## src/rtl/toy_bus_age_arb.sv

```systemverilog
// toy_bus_age_arb: oldest-first N-input arbiter for a toy_bus egress port.
// The age matrix orders requesters by arrival, and the grant is locked for the whole of a multi-beat packet.
module toy_bus_age_arb #(
    parameter int N  = 4,
    parameter int DW = 32,
    parameter int IW = $clog2(N)
) (
    input  logic          clk,
    input  logic          rst_n,
    input  logic [N-1:0]  in_vld,
    input  logic [N-1:0]  in_last,
    input  logic [N*DW-1:0] in_data,
    output logic [N-1:0]  in_rdy,
    output logic          out_vld,
    output logic          out_last,
    output logic [DW-1:0] out_data,
    output logic [IW-1:0] out_src,
    input  logic          out_rdy
);
    localparam int NP = N * (N - 1) / 2;

    // Position of older[i][j] (i<j) in the packed upper triangle
    function automatic int pidx(input int i, input int j);
        return i * N - i * (i + 1) / 2 + j - i - 1;
    endfunction

    logic [N-1:0]  active_q;
    logic          lock_q;
    logic [IW-1:0] lock_idx_q;
    logic [NP-1:0] age_q;
    logic [N-1:0]  arrive, elig, win, done;
    logic [N-1:0]  older [N];
    logic [IW-1:0] sel_u, sel;
    logic          fire;

    for (genvar i = 0; i < N; i++) begin : g_row
        for (genvar j = 0; j < N; j++) begin : g_col
            if (i < j) begin : g_up
                assign older[i][j] = age_q[pidx(i, j)];
            end else if (i > j) begin : g_lo
                assign older[i][j] = ~age_q[pidx(j, i)];
            end else begin : g_diag
                assign older[i][j] = 1'b1;
            end
        end
        assign win[i] = elig[i] & (&(older[i] | ~elig));
    end

    always_comb begin
        arrive = in_vld & ~active_q;
        elig   = active_q & in_vld;
        sel_u  = '0;
        for (int i = 0; i < N; i++)
            if (win[i]) sel_u = IW'(i);
        sel      = lock_q ? lock_idx_q : sel_u;
        out_vld  = lock_q ? in_vld[lock_idx_q] : |elig;
        out_src  = sel;
        out_last = in_last[sel];
        out_data = in_data[sel*DW +: DW];
        fire     = out_vld & out_rdy;
        in_rdy   = fire ? ({{(N-1){1'b0}}, 1'b1} << sel) : '0;
        done     = in_rdy & in_last;
    end

    always_ff @(posedge clk or negedge rst_n) begin
        if (!rst_n) begin
            active_q   <= '0;
            lock_q     <= 1'b0;
            lock_idx_q <= '0;
            age_q      <= '0;
        end else begin
            active_q <= arrive | (active_q & ~done);
            if (fire) begin
                lock_q     <= ~out_last;
                lock_idx_q <= sel;
            end
            // A newcomer is younger than every active requester and older than every idle one
            for (int i = 0; i < N; i++)
                for (int j = i + 1; j < N; j++)
                    if (arrive[i] & arrive[j])
                        age_q[pidx(i, j)] <= 1'b1;
                    else if (arrive[i])
                        age_q[pidx(i, j)] <= ~active_q[j];
                    else if (arrive[j])
                        age_q[pidx(i, j)] <= active_q[i];
        end
    end
endmodule
```

## config.mk

```make
export PLATFORM = ihp-sg13g2
export DESIGN_NAME = toy_bus_age_arb
export DESIGN_NICKNAME = d
export VERILOG_FILES = /design/src/rtl/toy_bus_age_arb.sv
export SDC_FILE = /design/constraint.sdc
export NUM_CORES = 1
export LEC_CHECK = 0
export BUFFER_PORTS_ARGS = -buffer_cell sg13g2_buf_4
export CORE_MARGIN = 20
export CORE_UTILIZATION = 41
export CTS_BUF_LIST = sg13g2_buf_4 sg13g2_buf_8
export CTS_CLUSTER_SIZE = 7
export DETAILED_ROUTE_END_ITERATION = 8
export GPL_TIMING_DRIVEN = 0
export PLACE_DENSITY = 0.86
export SYNTH_ARGS = -nofsm -noshare
export SYNTH_HDL_FRONTEND = slang
export SYNTH_SLANG_ARGS = --single-unit
export TNS_END_PERCENT = 1
```

## constraint.sdc

```tcl
create_clock -name clk -period 2.15 [get_ports clk]
set_input_delay 0.1075 -clock clk [delete_from_list [all_inputs] [get_ports clk]]
set_output_delay 0.1075 -clock clk [all_outputs]
set_load 0.1 [all_outputs]
```

* After elaboration in Yosys (flattened, before gate mapping)
Index checks and enable logic that the tools add are counted. Widths: inputs -> output; s select.
Storage, ports and cells: bits of input ports 139, bits in registers 13, word-level logic and storage cells 82
Cells by class: reduce and logical (&&, ||, !) cells 10, bitwise gates (word level) 31, order comparisons 2, shifts and indexed selects 2, multiplexer cells 28
Operator list (number):
- $shiftx 128x8->32 | 1
- $mux 1 | 22
- $reduce_bool 3->1 | 6
- $and 4x4->4 | 4
- $or 4x4->4 | 4
- $not 4->4 | 3
- $reduce_and 4->1 | 3
- $and 1x1->1 | 10
- $not 1->1 | 10
- $lt 2x3->1 const B | 2
- $mux 2 | 3
- $bmux 1 s2 | 2
- $mux 4 | 1
- $reduce_or 4->1 | 1
- $shl 1x2->4 const A | 1

* Longest topological paths before layout
Gate-level depths: netlist of run 1.
depth in word-level cells 15, gate-level depth with buffers 9, mapped depth without buffers 7

* Least setup slack after synthesis of run 1
Ideal clock, no wire load.
path kind reg2reg, start point register lock_idx_q[1], end point register active_q[3], required time 1978 ps, period minus slack after synthesis 2410 ps, path buffers 0, arrival time 2238 ps, stages on the path, launching flop included 6, library setup time 172 ps, slack -260 ps, cells stage by stage dfrbpq_1 mux4_1 mux2_1 nand2_2 nor3_1 a21oi_1
On the way: longest elaborated chain between the ends 9, elaborated cells on any way between the ends 11, those cells by class shift (1); mux (5); bitwise (5)
Ends and longest elaborated chain:
- start: declaration | line 29 | logic [IW-1:0] lock_idx_q;
- start signal: assignment | line 75 | lock_idx_q <= sel;
- $bmux 1 s2 | line 56 | out_vld = lock_q ? in_vld[lock_idx_q] : |elig;
- $mux 1 (implied by the code) | line 56
- $mux 1 | line 56
- net out_vld | line 14 | output logic out_vld,
- $and 1x1->1 | line 60 | fire = out_vld & out_rdy;
- $mux 4 | line 61 | in_rdy = fire ? ({{(N-1){1'b0}}, 1'b1} << sel) : '0;
- net in_rdy[3] | line 13 | output logic [N-1:0] in_rdy,
- $and 4x4->4 | line 62 | done = in_rdy & in_last;
- $not 4->4 | line 72 | active_q <= arrive | (active_q & ~done);
- $and 4x4->4 | line 72
- $or 4x4->4 | line 72
- end signal: assignment | line 72
- end: declaration | line 27 | logic [N-1:0] active_q;
The timed path passes the listed nets, and every way through them passes these cells. The select of a mux whose other input is x is not followed. A chain may end at the register's enable or synchronous reset.

* Worst setup path after layout of run 1
start point register active_q[1], end point output out_data[3]
On the way: longest elaborated chain between the ends 10, elaborated cells on any way between the ends 16, those cells by class shift (1); mux (4); bitwise (8); reduce/logical (3)
Ends and longest elaborated chain:
- $and 4x4->4 * | line 51 | elig = active_q & in_vld;
- $not 4->4 | line 46 | assign win[i] = elig[i] & (&(older[i] | ~elig));
- $or 4x4->4 | line 46
- $reduce_and 4->1 | line 46
- $and 1x1->1 | line 46
- $mux 1 | line 54 | if (win[i]) sel_u = IW'(i);
- $mux 2 | line 54
- $mux 2 * | line 54
- $mux 2 * | line 55 | sel = lock_q ? lock_idx_q : sel_u;
- $shiftx 128x8->32 * | line 59 | out_data = in_data[sel*DW +: DW];
- end: declaration | line 16 | output logic [DW-1:0] out_data,
Every way passes the cells marked *; elsewhere a longest branch is shown, timed or not.

==> results of run 1 <==
## area by class of cell
class | count | area, µm²
repair buffers | 193 | 2730
multi-input cells | 113 | 2100
fillers | 293 | 1310
flip-flops and latches | 13 | 637
plain buffers | 11 | 279
clock buffers | 3 | 43.5
inverters | 4 | 39.9
clock inverters | 1 | 5.44
## state kept, by name, summed over array words and instances, names as in the netlist
name and cells:
lock_idx_q 2, lock_q 1, active_q 4, age_q 6
## metrics by stage
| stage | setup WS, ns | utilization |
|---|---|---|
| 6_report | 0.0853 | 0.817 |
| 3_3_place_gp | 0.684 | 0.789 |
| 4_1_cts | 0.00395 | 0.813 |
| 5_1_grt | -0.0485 | 0.817 |
| 3_5_place_dp | -0.174 | 0.804 |
| 2_1_floorplan | 0.244 | - |
## per-layer routing
metal | vias to the layer above | part of all wire | global-route usage
Metal2 | 851 | 0.46 | 0.250
Metal1 | 1006 | - | -
Metal5 | - | 0 | 0
Metal4 | 0 | 0.016 | 0.00240
Metal3 | 35 | 0.52 | 0.208
## Yosys cell counts
master / count / area, µm²
buf_8: 3 / 70.8
a22oi_1: 2 / 21.7
inv_4: 1 / 10.9
nand4_1: 1 / 10.9
and4_1: 1 / 14.5
a21o_1: 1 / 12.7
a221oi_1: 1 / 14.5
and2_1: 7 / 63.5
nand3_1: 6 / 54.4
mux2_1: 5 / 90.7
and3_1: 1 / 12.7
buf_16: 3 / 136
nor3_2: 4 / 65.3
nor2b_1: 1 / 9.07
buf_4: 5 / 72.6
nor3_1: 3 / 27.2
nand2b_1: 8 / 72.6
nand3b_1: 2 / 25.4
nor2_1: 5 / 36.3
inv_8: 1 / 18.1
mux4_1: 33 / 1260
dfrbpq_1: 13 / 637
nand2_1: 8 / 58.1
o21ai_1: 11 / 99.8
inv_1: 2 / 10.9
a21oi_1: 8 / 72.6
mux2_2: 2 / 39.9
nand2_2: 2 / 21.8
or3_1: 1 / 12.7
## worst max-delay path by stage
| stage | cells past startpoint | slack [ns] | start | to |
|---|---|---|---|---|
| final | 12 | 0.09 | active_q[1] | out_data[3] |
| after global routing | 12 | -0.05 | active_q[1] | out_data[3] |
| after CTS | 13 | 0.004 | active_q[2] | out_data[27] |
| after detailed placement | 13 | -0.17 | active_q[1] | out_data[3] |
| after global placement | 9 | 0.68 | active_q[3] | out_data[9] |
| after floorplan | 5 | 0.24 | lock_idx_q[1] | active_q[0] |
## cell families (layout without fill, tap and decap cells)
group | Yosys count | after routing | share of synthesized area
AOI/OAI and AO/OA | 23 | 23 | 0.0726
and+or+nand+nor | 50 | 50 | 0.159
buffers and inverters | 15 | 212 | 0.105
DFF | 13 | 13 | 0.209
muxes | 40 | 40 | 0.455
## what timing repair did
item,in CTS,in global routing
hold buffers,0,0
setup endpoints to repair,16,23
gates resized for setup,5,6
setup buffers,0,1
cloned,0,0
pin swaps,0,2
## worst max-delay path, delay by kind of cell (launching register included)
kind | cells | cell delay, ns
flops | 1 | 0.21
buf+inv | 8 | 0.99
compound gates | 1 | 0.19
simple gates | 2 | 0.22
mux | 1 | 0.18
==> summary.md, run 1 <==
| Metric | Value |
|---|---|
| Metal2 WL | 6130 µm |
| Worst-path cell chain | buf_8, buf_2, nand3_1, buf_1, and4_1, a221oi_1, buf_4, inv_4, buf_4, buf_1, mux4_1, buf_4 |
| Row count | 22 |
| Hold Path Sink | lock_idx_q[1] |
| Routed Antenna Nets | 0 |
| Most common cell after layout, fill and taps aside | buf_4 |
| Core Area | 7150 µm² |
| Critical-path cell with the highest stage delay | dfrbpq_1 |
| CTS tree | built |
| Hpwl dp | 12100 µm |
| Worst-path clk slew | 0.05 ns |
| Drt wl/cell | 39.2 µm |
| Non-filler cells, final | 338 |
| Max-fanout violation count | 0 |
| Inst Count DP | 333 |
| R2r worst-path depth | 10 |
| Final #Nets | 478 |
| Setup TNS | 0 ns |
| Fin crit share | 0.960 |
| Starting Density | 0.427 |
| Grt total ovfl | 0 |
| CTS sink cnt | 13 |
| First-pass GRT wire length | 18800 µm |
| Arr. time, crit path | 1.96 ns |
| Hold/Removal Path Class | in2reg |
| Die Ht | 126 µm |
| WHS | 0.125 ns |
| Part of the Yosys area used for sequential elements | 0.209 |
| H-Tree Depth | 1 |
| Longest Clk Path Bufs | 2 |
| Synthesized net count | 280 |
| Routed wl Metal3 | 6900 µm |
| Status | completed |
| Critical Path Start Type | flip-flop |
| Number of DRC markers in iteration 0 | 103 |
| Die area | 15900 µm² |
| WS Path Type | reg2out |
| Port bufs | 178 |
| Post-route cell area | 5840 µm² |
| Die X | 126 µm |
| CTS Buf Count | 3 |
| Netlist cell types | 29 |
| Crit path max fanout | 8 |
| Mapped Cells | 141 |
| Most common cell type on the critical path | buf_4 |
| Syn_area_per_cell | 21.6 µm² |
| Worst skew pair latency | 0.18 ns |
| Antenna violations before repair | 0 |
| I/O pin count | 179 |
| Worst hold path cell count | 3 |
| Endpoint class of the critical path | output pin |
| Root buffer cell | buf_4 |
| Commonest non-fill, non-tap cells in the layout | buf_4, mux4_1, dfrbpq_1, o21ai_1 |
| Final Wtd Congestion | 0.721 |
| DR DRC count | 0 |
| Worst min-delay path startpoint | out_rdy |
| DP Area | 5740 µm² |
| RR Endpoint | lock_q |
| Worst Max-Slew Pin Slew | 0.240 ns |
| Crit path time final | 2.06 ns |
| Setup Skew | 0.00115 ns |
| Slew Viols, Final | 0 |
| Layout area overhead | 91.4% |
| TAP cells | 0 |
| Final hold violations | 0 |
| Ant. Diodes | 0 |
| Overall Global Routing Usage | 0.114 |
| DRT Pass-1 Iters | 4 |
| Largest net degree at the start of global routing | 9 |
| Yosys reg bits | 13 |
| Vias in the first global route | 2199 |
| Fraction of final layout cells sized beyond drive strength 1 | 0.621 |
| Slew margin rel. | 0.904 |
| Reg2reg start | active_q[1] |
| Yosys warnings | 1 |
| Finish-stage setup viols | 0 |
| Wire length on Metal4 | 209 µm |
| CP peak stage delay | 0.21 ns |
| Fmax | 484 MHz |
| Via count | 1892 |
| Post-synth design cell area | 3050 µm² |
| Post-DR vias/cell | 5.60 |
| Critical path required time | 2.04 ns |
| Final wirelength | 13200 µm |
| R2R setup slack | 0.60 ns |
| Maxcap violations | 0 |
Power of run 1 is not shown: default switching activity piles up to over one toggle a cycle in this logic, so the estimate is an artifact.
==> run 2: changes to the inputs <==
--- a/config.mk
+++ b/config.mk
@@ -12,7 +12,7 @@
 export CTS_CLUSTER_SIZE = 7
 export DETAILED_ROUTE_END_ITERATION = 8
 export GPL_TIMING_DRIVEN = 0
-export PLACE_DENSITY = 0.86
+export PLACE_DENSITY = 0.91
 export SYNTH_ARGS = -nofsm -noshare
 export SYNTH_HDL_FRONTEND = slang
 export SYNTH_SLANG_ARGS = --single-unit
==> summary.md, run 2 (synthesized netlist as in run 1, its figures left out) <==
| Metric | Value |
|---|---|
| Status | completed |
| WS Path Type | reg2out |
| Root buffer cell | buf_4 |
| DP Area | 5740 µm² (unchanged) |
| Row count | 22 (unchanged) |
| Setup Buffers After CTS | 0 (unchanged) |
| CP peak stage delay | 0.23 ns (+0.02 ns) |
| Setup Skew | 0.00165 ns (+0.000493 ns) |
| Vias in the first global route | 2179 (-0.91%) |
| Worst skew pair latency | 0.18 ns (about the same) |
| First-pass GRT wire length | 18500 µm (-1.6%) |
| Slew margin rel. | 0.903 (-0.00120) |
| Die area | 15900 µm² (unchanged) |
| Worst hold path cell count | 3 (unchanged) |
| Routed wl Metal3 | 6710 µm (-2.8%) |
| DRT Pass-1 Iters | 4 (unchanged) |
| Max reg flops | 6 (unchanged) |
| Worst path depth | 13 (+1) |
| Overall Global Routing Usage | 0.112 (-0.00148) |
| CTS tree | built |
| Grt total ovfl | 0 (unchanged) |
| Critical path required time | 2.04 ns (about the same) |
| Fin crit share | 0.919 (-0.0412) |
| Drt wl/cell | 38.7 µm (-1.1%) |
| Crit path max fanout | 8 (unchanged) |
| Max-fanout violation count | 0 (unchanged) |
| Final #Nets | 477 (-0.21%) |
| Arr. time, crit path | 1.87 ns (-0.09 ns) |
| Core Area | 7150 µm² (unchanged) |
| Endpoint class of the critical path | output pin |
| Critical path's top delay family | buffers and inverters |
| Critical Path Start Type | flip-flop |
| Die Ht | 126 µm (unchanged) |
| Slew Viols, Final | 0 (unchanged) |
| Worst-path cell chain | buf_8, buf_2, nand2_2, o21ai_1, o21ai_1, o21ai_1, buf_4, inv_8, buf_8, buf_16, buf_4, mux4_1, buf_4 |
| Finish-stage setup viols | 0 (unchanged) |
| Critical-path cell with the highest stage delay | mux4_1 |
| Metal2 WL | 6020 µm (-1.9%) |
| TAP cells | 0 (unchanged) |
| Buf/Inv on CP | 8 (unchanged) |
| Largest registers | age_q (6), active_q (4), lock_idx_q (2) |
| Crit path time final | 1.98 ns (-0.0886 ns) |
| Fraction of final layout cells sized beyond drive strength 1 | 0.623 (+0.00184) |
| Antenna violations before repair | 0 (unchanged) |
| Hold/Removal Path Class | in2reg |
| Number of DRC markers in iteration 0 | 129 (+25%) |
| Final hold violations | 0 (unchanged) |
| FILL cells | 259 (-12%) |
| I/O pin count | 179 (unchanged) |
| Worst-path clk slew | 0.05 ns (about the same) |
| Longest Clk Path Bufs | 2 (unchanged) |
| Post-DR vias/cell | 5.68 (+1.5%) |
| Commonest non-fill, non-tap cells in the layout | buf_4, mux4_1, dfrbpq_1, o21ai_1 |
| Post-CTS Hold Buffers | 0 (unchanged) |
| Most common cell after layout, fill and taps aside | buf_4 |
| Post-route cell area | 5840 µm² (+0.12%) |
| CTS resizes | 6 (+1) |
| Unrepaired setup endpoints after global routing | false |
| Via count | 1915 (+1.2%) |
| H-Tree Depth | 1 (unchanged) |
| Ant. Diodes | 0 (unchanged) |
| Setup TNS | 0 ns (unchanged) |
| Largest net degree at the start of global routing | 9 (unchanged) |
| Worst Max-Slew Pin Slew | 0.243 ns (+0.00301 ns) |
| R2r worst-path depth | 9 (-1) |
| Final wirelength | 13100 µm (-1.4%) |
| Starting Density | 0.427 (unchanged) |
| Wire length on Metal4 | 331 µm (+58%) |
| Hpwl dp | 12000 µm (-0.23%) |
| DR DRC count | 0 (unchanged) |
| Layout area overhead | 91.6% |
| WHS | 0.126 ns (+0.00145 ns) |
| CTS sink cnt | 13 (unchanged) |
| Routed Antenna Nets | 0 (unchanged) |
| Final Wtd Congestion | 0.762 (+5.6%) |
| Maxcap violations | 0 (unchanged) |
| Die X | 126 µm (unchanged) |
| Port bufs | 178 (unchanged) |
| Fmax | 506 MHz (+4.5%) |
| CTS Buf Count | 3 (unchanged) |
| Largest register by flop count | age_q |
==> run 2: cell count changes in the layout (fill, tap and decap cells not counted), sizes merged <==
cell  previous run  this run
buf            207       206
==> run 2: worst paths after layout <==
path                            endpoint           from  slack (ns)
max                          out_data[8]    active_q[2]        0.17
min                        lock_idx_q[1]        out_rdy        0.13
max reg2reg                       lock_q    active_q[2]        0.71
min reg2reg                lock_idx_q[0]  lock_idx_q[0]        0.32
max in group asynchronous    active_q[3]          rst_n        1.75
min in group asynchronous       age_q[1]          rst_n        0.28
==> run 2: stage by stage <==
stage	instances	setup WS, ns	util
finish	337	0.174	0.818
global route	337	0.0818	0.818
detailed placement	333	-0.245	0.804
floorplan	141	0.244	-
CTS	337	0.00429	0.813
global placement	319	0.694	0.789
==> run 2: worst min-delay path: cells and delay by family <==
family                 cells  cell delay, ns
buffers and inverters      1            0.06
and+or+nand+nor            1            0.05
AOI/OAI and AO/OA          1            0.05
==> run 2: layer usage <==
metal / global-route usage / part of all wire
Metal5: 0 / 0
Metal4: 0 / 0.025
Metal2: 0.250 / 0.46
Metal3: 0.204 / 0.51
==> run 2: area by class of cell <==
type | instances | area, µm² | share of cell area
clock inverters | 1 | 5.44 | 0.000931
multi-input cells | 113 | 2100 | 0.360
inverters | 4 | 39.9 | 0.00683
clock buffers | 3 | 43.5 | 0.00745
plain buffers | 11 | 279 | 0.0478
repair buffers | 192 | 2740 | 0.468
flip-flops and latches | 13 | 637 | 0.109
Power of run 2 is left out for the same reason.
